`config.mk`:
```
export PLATFORM = ihp-sg13g2
export DESIGN_NAME = branch_resolve_unit
export DESIGN_NICKNAME = d
export VERILOG_FILES = /design/src/rtl/branch_resolve_unit_pkg.sv /design/src/rtl/branch_resolve_unit_decode.sv /design/src/rtl/branch_resolve_unit.sv
export SDC_FILE = /design/constraint.sdc
export NUM_CORES = 1
export LEC_CHECK = 0
export ABC_AREA = 1
export BUFFER_PORTS_ARGS = -buffer_cell sg13g2_buf_4
export CORE_ASPECT_RATIO = 0.75
export CORE_MARGIN = 17
export CORE_UTILIZATION = 55
export DETAILED_ROUTE_END_ITERATION = 8
export MAX_ROUTING_LAYER = Metal4
export PLACE_DENSITY_LB_ADDON = 0.1
export REMOVE_ABC_BUFFERS = 1
export SETUP_SLACK_MARGIN = 0.4
export SLEW_MARGIN = 15
export SYNTH_ARGS = -nofsm -noshare
export SYNTH_HDL_FRONTEND = slang
export SYNTH_SLANG_ARGS = --single-unit
export TNS_END_PERCENT = 10
```
`constraint.sdc`:
```
create_clock -name clk -period 3.65 [get_ports clk]
set_clock_uncertainty 0.2 [all_clocks]
set_input_delay 0.1825 -clock clk [delete_from_list [all_inputs] [get_ports clk]]
set_output_delay 0.1825 -clock clk [all_outputs]
set_load 0.05 [all_outputs]
```
`src/rtl/branch_resolve_unit_pkg.sv`:
```
// Shared opcode/funct3 constants and fetch-state encoding
// for the branch resolve unit and its decoder.
package branch_resolve_unit_pkg;

  localparam logic [6:0] OPCODE_BRANCH = 7'b1100011;
  localparam logic [6:0] OPCODE_JAL    = 7'b1101111;
  localparam logic [6:0] OPCODE_JALR   = 7'b1100111;

  localparam logic [2:0] FUNCT3_BEQ  = 3'b000;
  localparam logic [2:0] FUNCT3_BNE  = 3'b001;
  localparam logic [2:0] FUNCT3_BLT  = 3'b100;
  localparam logic [2:0] FUNCT3_BGE  = 3'b101;
  localparam logic [2:0] FUNCT3_BLTU = 3'b110;
  localparam logic [2:0] FUNCT3_BGEU = 3'b111;

  typedef logic [1:0] fetch_state_t;

  localparam fetch_state_t ST_RUN    = 2'd0;
  localparam fetch_state_t ST_BUBBLE = 2'd1;
  localparam fetch_state_t ST_HALT   = 2'd2;

  localparam logic [31:0] BASEADDR_DEFAULT = 32'h0100_0000;

endpackage

```
`src/rtl/branch_resolve_unit_decode.sv`:
```
// Combinational taken decode for branches and jumps
// from opcode/funct3 and the comparator flags.
module branch_taken_decode
  import branch_resolve_unit_pkg::*;
(
  input  logic [6:0] opcode,
  input  logic [2:0] funct3,
  input  logic       breq,
  input  logic       brlt,
  output logic       taken,
  output logic       is_branch,
  output logic       is_jump
);

  always_comb begin
    taken     = 1'b0;
    is_branch = 1'b0;
    is_jump   = 1'b0;
    unique case (1'b1)
      (opcode == OPCODE_BRANCH): begin
        case (funct3)
          FUNCT3_BEQ: begin
            is_branch = 1'b1;
            taken     = breq;
          end
          FUNCT3_BNE: begin
            is_branch = 1'b1;
            taken     = !breq;
          end
          FUNCT3_BLT, FUNCT3_BLTU: begin
            is_branch = 1'b1;
            taken     = brlt;
          end
          FUNCT3_BGE, FUNCT3_BGEU: begin
            is_branch = 1'b1;
            taken     = !brlt;
          end
          default: ;
        endcase
      end
      (opcode == OPCODE_JAL),
      (opcode == OPCODE_JALR): begin
        is_jump = 1'b1;
        taken   = 1'b1;
      end
      default: ;
    endcase
  end

endmodule

```
`src/rtl/branch_resolve_unit.sv`:
```
// EX-stage branch resolution: owns the fetch PC, redirects,
// flushes, traps misaligned targets and counts branches.
module branch_resolve_unit
  import branch_resolve_unit_pkg::*;
#(
  parameter int                DWIDTH   = 32,
  parameter int                AWIDTH   = 32,
  parameter logic [AWIDTH-1:0] BASEADDR = BASEADDR_DEFAULT
) (
  input  logic              clk,
  input  logic              reset,
  input  logic              ex_valid_i,
  input  logic [6:0]        ex_opcode_i,
  input  logic [2:0]        ex_funct3_i,
  input  logic [AWIDTH-1:0] ex_pc_i,
  input  logic [DWIDTH-1:0] ex_imm_i,
  input  logic [DWIDTH-1:0] ex_rs1_i,
  input  logic              breq_i,
  input  logic              brlt_i,
  input  logic              stall_i,
  output logic [AWIDTH-1:0] pc_o,
  output logic              fetch_valid_o,
  output logic              redirect_o,
  output logic [AWIDTH-1:0] target_o,
  output logic              flush_o,
  output logic              misalign_o,
  output logic              halted_o,
  output logic [31:0]       br_count_o,
  output logic [31:0]       taken_count_o
);

  fetch_state_t      state;
  logic              taken;
  logic              is_branch;
  logic              is_jump;
  logic [DWIDTH-1:0] jalr_sum;
  logic [AWIDTH-1:0] jalr_tgt;
  logic [AWIDTH-1:0] target;
  logic              run;
  logic              resolve;
  logic              aligned;
  logic              cnt_en;

  branch_taken_decode u_decode (
    .opcode    (ex_opcode_i),
    .funct3    (ex_funct3_i),
    .breq      (breq_i),
    .brlt      (brlt_i),
    .taken     (taken),
    .is_branch (is_branch),
    .is_jump   (is_jump)
  );

  always_comb begin
    jalr_sum = ex_rs1_i + ex_imm_i;
    jalr_tgt = jalr_sum[AWIDTH-1:0] & ~AWIDTH'(1);
    if (is_jump && ex_opcode_i == OPCODE_JALR)
      target = jalr_tgt;
    else
      target = ex_pc_i + ex_imm_i[AWIDTH-1:0];
  end

  assign run     = (state == ST_RUN);
  assign resolve = run && ex_valid_i && taken;
  assign aligned = (target[1:0] == 2'b00);
  assign cnt_en  = run && ex_valid_i && is_branch;

  // Gate with reset so nothing leaks out while the PC is being forced
  assign redirect_o    = !reset && resolve && aligned;
  assign flush_o       = redirect_o;
  assign target_o      = reset ? '0 : target;
  assign fetch_valid_o = run;
  assign halted_o      = (state == ST_HALT);

  always_ff @(posedge clk or posedge reset) begin
    if (reset) begin
      state      <= ST_RUN;
      pc_o       <= BASEADDR;
      misalign_o <= 1'b0;
    end else begin
      unique case (state)
        ST_RUN: begin
          if (resolve && aligned) begin
            pc_o  <= target;
            state <= ST_BUBBLE;
          end else if (resolve) begin
            misalign_o <= 1'b1;
            state      <= ST_HALT;
          end else if (!stall_i) begin
            pc_o <= pc_o + AWIDTH'(4);
          end
        end
        ST_BUBBLE: state <= ST_RUN;
        ST_HALT:   state <= ST_HALT;
        default:   state <= ST_HALT;
      endcase
    end
  end

  always_ff @(posedge clk or posedge reset) begin
    if (reset) begin
      br_count_o    <= '0;
      taken_count_o <= '0;
    end else if (cnt_en) begin
      if (br_count_o != '1)
        br_count_o <= br_count_o + 32'd1;
      if (taken && taken_count_o != '1)
        taken_count_o <= taken_count_o + 32'd1;
    end
  end

endmodule

```
==> qor.csv, run 1 <==
metric,value,unit
run status,finished with violations,
failing checks,"max-fanout violations, negative setup slack",
IO Pins,245,
global route total overflow,0,
nets@finish,1774,
Post-route DRC,0,
Rel. slew slack,0.743,
logic gate share of total power,0.206,
Total GRT Usage,0.167,
Seq cells post-synth,97,
period utilization,1.13,
DRT Pass-1 Iters,4,
Final Slew Violations,0,
"Seq/Total Area, Yosys",0.331,
Crit. End Element,output port,
max layer used,Metal4,
CTS max path bufs,2,
crit path kind,primary input to output port,
Reg power frac,0.463,
slack of the worst reg-to-reg path,0.18,ns
max-fanout violation count,1,
clock tree sinks,97,
Avg WL per Cell,23.1,µm
Hold Crit Class,primary input to async pin,
critical path arrival,3.73,ns
I/O Buffers,242,
Pleak,476,nW
Clock power frac,0.330,
Final min period,4.11,ns
wl on Metal2,19600,µm
slowest CP cell,o21ai_1,
final core occ,0.798,
max incr delay on CP,0.16,ns
first-pass GRT wire length,55800,µm
initial antenna violation count,0,
ANT cells,0,
internal power,2.35,mW
layout cell share with drive strength beyond 1,0.228,
Metal4 WL,2670,µm
Crit Path Max Fanout,3,
PD cells,151,nW/µm²
highest-count cells in the layout ignoring fill and taps,"nand2_1, buf_4, inv_1",
Die Ht,174,µm
worst hold slack,0.0360,ns
CP startpoint kind,primary input,
CTS tree,done,
vias in the first global route,8818,
std cell rows,36,
dpl hpwl,29300,µm
Worst Setup SP,ex_imm_i[0],
Yosys warnings,1,
max cap viols,0,
maximum clock frequency,0.243,GHz
Metal3 WL,16300,µm
Well-Tap Cells,0,
Cells after DPL,1501,
Tot Pwr,3.05,mW
htree depth,4,
core area,25300,µm²
Die ar.,38400,µm²
clk slew on worst S/H paths,0.03,ns
Most used DFF post-synth,dfrbpq_1,
final non-filler cell total,1675,
routed wire length,38600,µm
pin count of the biggest net entering global routing,17,
final setup fails,14,
fin worst setup slack,-0.458,ns
Fin. Hold Viols,0,
worst slew pin tran,0.644,ns
synth unique cells,30,
Area growth syn-to-layout,40.8,%
Max VDD drop,3.32,mV
"most used cell, CP",buf_1,
"Clk Latency, worst-skew pair",0.29,ns
DIE WIDTH,221,µm
Syn Inst Count,1235,
mapped cell area,14400,µm²
Placer Congestion,0.713,
Avg Inst Size Synth,11.6,µm²
FF-to-FF End,pc_o[31],
CTS Root Cell,buf_8,
"commonest non-fill, non-tap cell in the layout",nand2_1,
FF-to-FF Start,pc_o[3],
WP data required,3.27,ns
Sw Ratio,0.229,
CTS Buf Count,17,
routed via count,9370,
Routed Antenna Nets,0,
Net Switching,698,µW
r2r worst-path depth,41,
RSZ-0062 raised after global routing,true,
1st-iter DRT viols,624,
initial core utilization,0.567,
FILL cells,1151,
CP Capture Point,target_o[19],
Vias/cell,5.59,
## critical path, delay by kind of cell
family | cells | cell delay (ns)
AOI/OAI and AO/OA | 3 | 0.31
buffers and inverters | 18 | 1.46
and+or+nand+nor | 20 | 1.75
## power by group through the flow
stage | clock [mW] | combinational [mW] | sequential [mW]
6_report | 1.01 | 0.630 | 1.41
4_1_cts | 1.01 | 0.549 | 1.41
3_5_place_dp | 0 | 0.521 | 1.42
2_1_floorplan | 0 | 0.306 | 1.45
3_3_place_gp | 0 | 0.512 | 1.42
5_1_grt | 1.05 | 0.680 | 1.41
## kinds of logic after synthesis
family          after synthesis  synth area share
compound gates              165             0.106
xor+xnor                     69            0.0697
buf+inv                     233            0.0939
flops                        97             0.331
other cells                   1          0.000505
simple gates                670             0.399
## metrics by stage
stage	area [µm²]	setup TNS, ns	setup slack (ns)
4_1_cts	19300	-0.114	-0.0348
3_3_place_gp	18000	0	0.0131
3_5_place_dp	18000	-0.256	-0.115
5_1_grt	20200	-8.41	-0.706
2_1_floorplan	14200	-0.427	-0.214
6_report	20200	-2.93	-0.458
## layout make-up
class | count | area (µm²) | share of cell area
Clock inverter | 15 | 81.6 | 0.00404
Inverter | 210 | 1170 | 0.0577
Timing Repair Buffer | 430 | 5060 | 0.250
Multi-Input combinational cell | 904 | 8400 | 0.415
Sequential cell | 97 | 4760 | 0.235
Tie cell | 2 | 14.5 | 0.000718
Clock buffer | 17 | 749 | 0.0371
## Yosys cell counts (26+ instances only)
master	number	area (µm²)
xnor2_1	48	697
inv_1	200	1090
nand3b_1	28	356
nand3_1	98	889
nand2b_1	50	454
nor3_1	26	236
nor2_1	96	697
a21oi_1	96	871
nand2_2	52	566
dfrbpq_1	97	4750
nand2_1	254	1840
o21ai_1	58	526
## metal layers
layer,track usage,vias up
Metal1,-,4830
Metal2,0.296,4134
Metal3,0.195,406
Metal4,0.00339,0
Metal5,-,-
## registers in the layout, indices dropped and copies added (netlist names)
signal         cells
taken_count_o     32
misalign_o         1
state              2
pc_o              30
br_count_o        32
## worst min-delay path by stage
stage	startpoint	endpoint	slack [ns]	cells past startpoint
floorplan	state[1]	state[1]	0.09	2
global placement	misalign_o	misalign_o	0.08	1
detailed placement	misalign_o	misalign_o	0.08	1
CTS	ex_valid_i	br_count_o[31]	0.02	5
global route	ex_valid_i	br_count_o[31]	0.03	5
finish	reset	pc_o[31]	0.04	2
## repair_timing
action,in CTS,in global routing
pin swaps,5,28
endpoints found under the setup margin,14,27
endpoints found under the hold margin,2,0
setup buffers,40,100
hold buffers,2,0
gates resized for setup,21,43
(Power assumes the default switching activity.)
==> inputs of run 2 (changes only) <==
- ABC_AREA: 1 -> not set
- CORE_UTILIZATION: 55 -> 56
==> qor.csv, run 2 <==
metric,value,unit,change
worst slew pin tran,0.682,ns,was 0.644 ns
Syn Inst Count,1184,,was 1235
Pleak,595,nW,was 476 nW
Crit Path Max Fanout,8,,was 3
Routed Antenna Nets,0,,unchanged
crit-path leading delay family,simple AND/OR/NAND/NOR gates,,unchanged
initial core utilization,0.578,,was 0.567
Post-route DRC,0,,unchanged
Total GRT Usage,0.166,,was 0.167
"worst slack, placed",0.704,ns,was -0.115 ns
"commonest non-fill, non-tap cell in the layout",buf_4,,was nand2_1
routed wire length,36600,µm,was 38600 µm
I/O Buffers,242,,unchanged
slowest CP cell,dlygate4sd3_1,,was o21ai_1
FF-to-FF End,pc_o[31],,unchanged
CTS max path bufs,2,,unchanged
r2r worst-path depth,13,,was 41
1st-iter DRT viols,414,,was 624
max-fanout violation count,1,,unchanged
Area growth syn-to-layout,27.3,%,was 40.8%
Final min period,2.99,ns,was 4.11 ns
critical path arrival,2.61,ns,was 3.73 ns
pin count of the biggest net entering global routing,17,,unchanged
Reg power frac,0.452,,was 0.463
Placer Congestion,0.678,,was 0.713
DIE WIDTH,226,µm,was 221 µm
std cell rows,37,,was 36
clock tree sinks,97,,unchanged
final core occ,0.736,,was 0.798
nets@finish,1542,,was 1774
global route total overflow,0,,unchanged
htree depth,4,,unchanged
Well-Tap Cells,0,,unchanged
top flop regs,"br_count_o x32, taken_count_o x32, pc_o x30",,unchanged
PD cells,172,nW/µm²,was 151 nW/µm²
Yosys warnings,1,,unchanged
logic gate share of total power,0.253,,was 0.206
dpl hpwl,30500,µm,was 29300 µm
Max VDD drop,3.64,mV,was 3.32 mV
Avg Inst Size Synth,13.0,µm²,was 11.6 µm²
"Clk Latency, worst-skew pair",0.29,ns,about the same
Worst Setup SP,ex_imm_i[12],,was ex_imm_i[0]
slack of the worst reg-to-reg path,0.96,ns,was 0.18 ns
Cells after DPL,1403,,was 1501
CP cell instances,"dlygate4sd3_1, buf_4, nor2_1, nor4_1, and2_1, and2_1, a221oi_1, a21o_1, and2_2, a221oi_1, nor4_2, nand2_1, mux2_1, xnor2_1, nor2_1, buf_4",,
first-pass GRT wire length,57300,µm,was 55800 µm
Most used DFF post-synth,dfrbpq_1,,unchanged
CTS Buf Count,17,,unchanged
"Seq/Total Area, Yosys",0.308,,was 0.331
final setup fails,0,,was 14
Avg WL per Cell,25.4,µm,was 23.1 µm
Net Switching,878,µW,was 698 µW
Vias/cell,6.07,,was 5.59
core area,26700,µm²,was 25300 µm²
WP data required,3.27,ns,about the same
mapped cell area,15400,µm²,was 14400 µm²
worst hold slack,0.0305,ns,was 0.0360 ns
internal power,2.50,mW,was 2.35 mW
Seq cells post-synth,97,,unchanged
highest-count cells in the layout ignoring fill and taps,"buf_4, nor2_1, xnor2_1",,"was nand2_1, buf_4, inv_1"
Hold Crit Endpoint,pc_o[8],,
Die ar.,40100,µm²,was 38400 µm²
maximum clock frequency,0.334,GHz,was 0.243 GHz
CP startpoint kind,primary input,,unchanged
vias in the first global route,8870,,was 8818
routed via count,8756,,was 9370
worst min-delay path startpoint,ex_imm_i[8],,
Crit. End Element,output port,,unchanged
initial antenna violation count,0,,unchanged
fin worst setup slack,0.658,ns,was -0.458 ns
Fin. Hold Viols,0,,unchanged
run status,finished with violations,,unchanged
max cap viols,0,,unchanged
Clock power frac,0.295,,was 0.330
hold depth,3,,
FF-to-FF Start,pc_o[3],,unchanged
total negative setup slack,0,ns,was -2.93 ns
largest area contributor in the netlist,dfrbpq_1,,unchanged
layout cell share with drive strength beyond 1,0.191,,was 0.228
clk slew on worst S/H paths,0.03,ns,about the same
most frequent cell after synthesis,nor2_1,,was nand2_1
period utilization,0.820,,was 1.13
top post-synthesis cells by count,"nor2_1, xnor2_1, nand2_1, o21ai_1, dfrbpq_1",,"was nand2_1, inv_1, nand3_1, dfrbpq_1"
synth unique cells,39,,was 30
Final Slew Violations,0,,unchanged
IO Pins,245,,unchanged
max incr delay on CP,0.37,ns,was 0.16 ns
crit path kind,primary input to output port,,unchanged
CP bufs+invs,3,,was 18
Hold Crit Class,primary input to register,,was primary input to async pin
RSZ-0062 raised after global routing,true,,unchanged
failing checks,max-fanout violations,,"was max-fanout violations, negative setup slack"
DRT Pass-1 Iters,5,,was 4
Rel. slew slack,0.728,,was 0.743
Sw Ratio,0.260,,was 0.229
ANT cells,0,,unchanged
top cell type's share of synthesized area,0.308,,was 0.331
Die Ht,178,µm,was 174 µm
CTS Root Cell,buf_8,,unchanged
CTS tree,done,,unchanged
"top cells by area, synth","dfrbpq_1, xnor2_1, nor2_1, o21ai_1, nand2_1",,"was dfrbpq_1, nand2_1, inv_1, nand3_1, a21oi_1"
final non-filler cell total,1443,,was 1675
-- run 2: logic make-up (layout without fill, tap and decap cells) --
logic type      after synthesis  in the layout  synth area share
compound gates              260            260             0.171
xor+xnor                    172            172             0.162
buf+inv                     134            392            0.0639
flops                        97             97             0.308
mux                           6              6           0.00705
other cells                   1              2          0.000470
simple gates                514            514             0.288
-- run 2: layer usage --
layer / track usage / wire length (µm) / up-vias / part of all wire
Metal1: - / - / 4601 / -
Metal2: 0.287 / 18900 / 4006 / 0.52
Metal3: 0.200 / 16900 / 149 / 0.46
Metal4: 0.00100 / 786 / 0 / 0.021
Metal5: - / 0 / - / 0
-- run 2: layout make-up --
type,count,area (µm²)
clock inverters,15,81.6
flip-flops and latches,97,4750
tie cells,2,14.5
inverters,44,241
fillers,1237,7060
multi-input cells,952,9710
clock buffers,17,749
repair buffers,316,4110
-- run 2: worst min-delay path: stages --
cell and delay [ns]:
buf_4 0.09, xnor2_1 0.15, o21ai_1 0.07
-- run 2: power by group through the flow --
stage                     logic, mW  clock network (mW)  registers, mW
after global placement        0.834                   0           1.54
after global routing          0.925                1.05           1.53
after CTS                     0.851                1.01           1.53
final                         0.857               0.997           1.53
after floorplan               0.441                   0           1.60
after detailed placement      0.842                   0           1.54
-- run 2: worst max-delay path by stage --
stage,to,slack [ns],depth (start not counted)
final,target_o[31],0.66,16
after floorplan,flush_o,-0.69,9
after global routing,target_o[24],0.39,16
after detailed placement,target_o[31],0.70,15
after CTS,target_o[31],0.63,16
after global placement,target_o[31],0.81,15
-- run 2: what timing repair did --
action | in CTS | in global routing
hold endpoints to repair | 6 | 0
resized for setup | 0 | 2
hold buffers | 6 | 0
endpoints found under the setup margin | 0 | 2
setup buffers | 0 | 2
-- run 2: through the flow --
stage,cell area [µm²],total power [mW]
2_1_floorplan,14700,2.04
3_3_place_gp,18700,2.37
3_5_place_dp,18700,2.38
4_1_cts,19600,3.39
5_1_grt,19700,3.51
6_report,19700,3.38
==> inputs of run 3 (changes only) <==
- ABC_AREA: not set -> 1
- CORE_UTILIZATION: 56 -> 50
- clock period: 3.65 -> 2.5 ns (I/O delays scaled with it)
==> qor.csv, run 3 (same netlist as run 1, synthesis figures left out) <==
metric,value,unit,change
Hold Crit Class,primary input to async pin,,was primary input to register
Net Switching,1.12,mW,was 878 µW
Well-Tap Cells,0,,unchanged
Tot Pwr,4.66,mW,was 3.38 mW
"Clk Latency, worst-skew pair",0.30,ns,was 0.29 ns
clock tree sinks,97,,unchanged
Sw Ratio,0.240,,was 0.260
"most used cell, CP",buf_1,,
RSZ-0062 raised after global routing,true,,unchanged
layout cell share with drive strength beyond 1,0.216,,was 0.191
Max VDD drop,5.56,mV,was 3.64 mV
nets@finish,2079,,was 1542
slowest CP cell,nand3_1,,was dlygate4sd3_1
clk slew on worst S/H paths,0.03,ns,about the same
Die Ht,181,µm,was 178 µm
Pleak,530,nW,was 595 nW
period utilization,1.67,,
DRT Pass-1 Iters,5,,unchanged
crit-path leading delay family,buffers and inverters,,was simple AND/OR/NAND/NOR gates
logic gate share of total power,0.241,,was 0.253
Area growth syn-to-layout,58.3,%,was 27.3%
vias in the first global route,10549,,was 8870
worst hold slack,0.00538,ns,was 0.0305 ns
dpl hpwl,31200,µm,was 30500 µm
Rel. slew slack,0.858,,was 0.728
Avg WL per Cell,23.2,µm,was 25.4 µm
I/O Buffers,242,,unchanged
routed via count,10904,,was 8756
ANT cells,0,,unchanged
core area,28100,µm²,was 26700 µm²
first-pass GRT wire length,68600,µm,was 57300 µm
CP bufs+invs,26,,was 3
Final min period,4.18,ns,
internal power,3.55,mW,was 2.50 mW
Reg power frac,0.442,,was 0.452
global route total overflow,0,,unchanged
failing checks,"max-fanout violations, negative setup slack",,was max-fanout violations
Cells after DPL,1720,,was 1403
1st-iter DRT viols,863,,was 414
run status,finished with violations,,unchanged
"commonest non-fill, non-tap cell in the layout",buf_1,,was buf_4
final core occ,0.810,,was 0.736
final non-filler cell total,1980,,was 1443
Crit Path Max Fanout,3,,was 8
worst slew pin tran,0.355,ns,was 0.682 ns
max incr delay on CP,0.17,ns,was 0.37 ns
Crit. End Element,output port,,unchanged
initial core utilization,0.512,,was 0.578
CTS Root Cell,buf_8,,unchanged
max-fanout violation count,1,,unchanged
DIE WIDTH,230,µm,was 226 µm
Final Slew Violations,0,,unchanged
maximum clock frequency,0.239,GHz,
Total GRT Usage,0.191,,was 0.166
Die ar.,41500,µm²,was 40100 µm²
fin worst setup slack,-1.68,ns,was 0.658 ns
PD cells,205,nW/µm²,was 172 nW/µm²
CTS tree,done,,unchanged
Routed Antenna Nets,0,,unchanged
std cell rows,38,,was 37
Clock power frac,0.317,,was 0.295
IO Pins,245,,unchanged
Placer Congestion,0.659,,was 0.678
initial antenna violation count,0,,unchanged
Post-route DRC,0,,unchanged
routed wire length,45900,µm,was 36600 µm
htree depth,4,,unchanged
CTS Buf Count,17,,unchanged
Fin. Hold Viols,0,,unchanged
critical path arrival,3.85,ns,was 2.61 ns
crit path kind,primary input to output port,,unchanged
WP data required,2.17,ns,was 3.27 ns
top flop regs,"br_count_o x32, taken_count_o x32, pc_o x30",,unchanged
Vias/cell,5.51,,was 6.07
CP startpoint kind,primary input,,unchanged
pin count of the biggest net entering global routing,17,,unchanged
CTS max path bufs,2,,unchanged
highest-count cells in the layout ignoring fill and taps,"buf_1, nand2_1, buf_4",,"was buf_4, nor2_1, xnor2_1"
final setup fails,61,,was 0
max cap viols,0,,unchanged
-- run 3: cell types whose count changed in the layout (fill, tap and decap cells not counted), sizes merged, moves of 19 or more --
cell | previous run | this run
xor2 | 42 | 21
nor2 | 135 | 98
a21o | 25 | 0
buf | 327 | 749
nand3b | 9 | 28
and2 | 40 | 7
nand3 | 50 | 98
xnor2 | 130 | 48
nand2 | 123 | 306
a221oi | 25 | 1
o21ai | 99 | 58
inv | 59 | 225
nand2b | 7 | 58
-- run 3: worst reg2reg max path, delay by kind of cell (launching register included) --
| kind | cells | stage delay (ns) |
|---|---|---|
| AND/OR/NAND/NOR | 28 | 1.94 |
| AO/OA/AOI/OAI | 1 | 0.08 |
| flip-flops | 1 | 0.19 |
| buffers and inverters | 12 | 0.55 |
| XOR/XNOR | 1 | 0.11 |
-- run 3: repair_timing --
| action | CTS | global route |
|---|---|---|
| endpoints found under the hold margin | 4 | 0 |
| setup buffers | 207 | 18 |
| endpoints found under the setup margin | 81 | 99 |
| hold buffers | 3 | 0 |
| pin swaps | 19 | 22 |
| resized for setup | 48 | 70 |
-- run 3: layout make-up --
type	count	area, µm²
Clock inverter	15	81.6
Inverter	210	1170
Tie cell	2	14.5
Sequential cell	97	4760
Timing Repair Buffer	735	7470
Clock buffer	17	749
Fill cell	1189	5330
Multi-Input combinational cell	904	8480
-- run 3: layer usage --
| layer | vias to the layer above | global-route usage | wire length, µm | share of wire |
|---|---|---|---|---|
| Metal5 | - | - | 0 | 0 |
| Metal4 | 0 | 0.0240 | 5110 | 0.11 |
| Metal3 | 676 | 0.201 | 18300 | 0.40 |
| Metal2 | 4783 | 0.347 | 22500 | 0.49 |
| Metal1 | 5445 | - | - | - |
-- run 3: path summary, 6_finish.rpt --
check,to,start,slack (ns),depth (start not counted)
setup / recovery,target_o[15],ex_imm_i[0],-1.68,46
hold / removal,pc_o[29],reset,0.005,2
setup reg to reg,pc_o[31],pc_o[3],-0.68,42
hold reg to reg,misalign_o,misalign_o,0.09,1
max in group asynchronous,br_count_o[1],reset,1.39,5
min in group clk,br_count_o[29],ex_valid_i,0.01,6
-- run 3: power groups by stage --
stage / registers [mW] / logic (mW) / clock network, mW
CTS: 2.06 / 0.996 / 1.49
global route: 2.06 / 1.21 / 1.55
global placement: 2.08 / 0.827 / 0
detailed placement: 2.08 / 0.842 / 0
floorplan: 2.11 / 0.446 / 0
finish: 2.06 / 1.13 / 1.48
-- run 3: stage by stage --
step	worst slack, ns	TNS [ns]	cell area [µm²]
3_3_place_gp	-0.956	-20.58	19600
5_1_grt	-1.85	-65.58	22700
6_report	-1.68	-47.17	22700
3_5_place_dp	-1.13	-23.80	19600
2_1_floorplan	-1.25	-36.80	14200
4_1_cts	-1.01	-29.94	22300
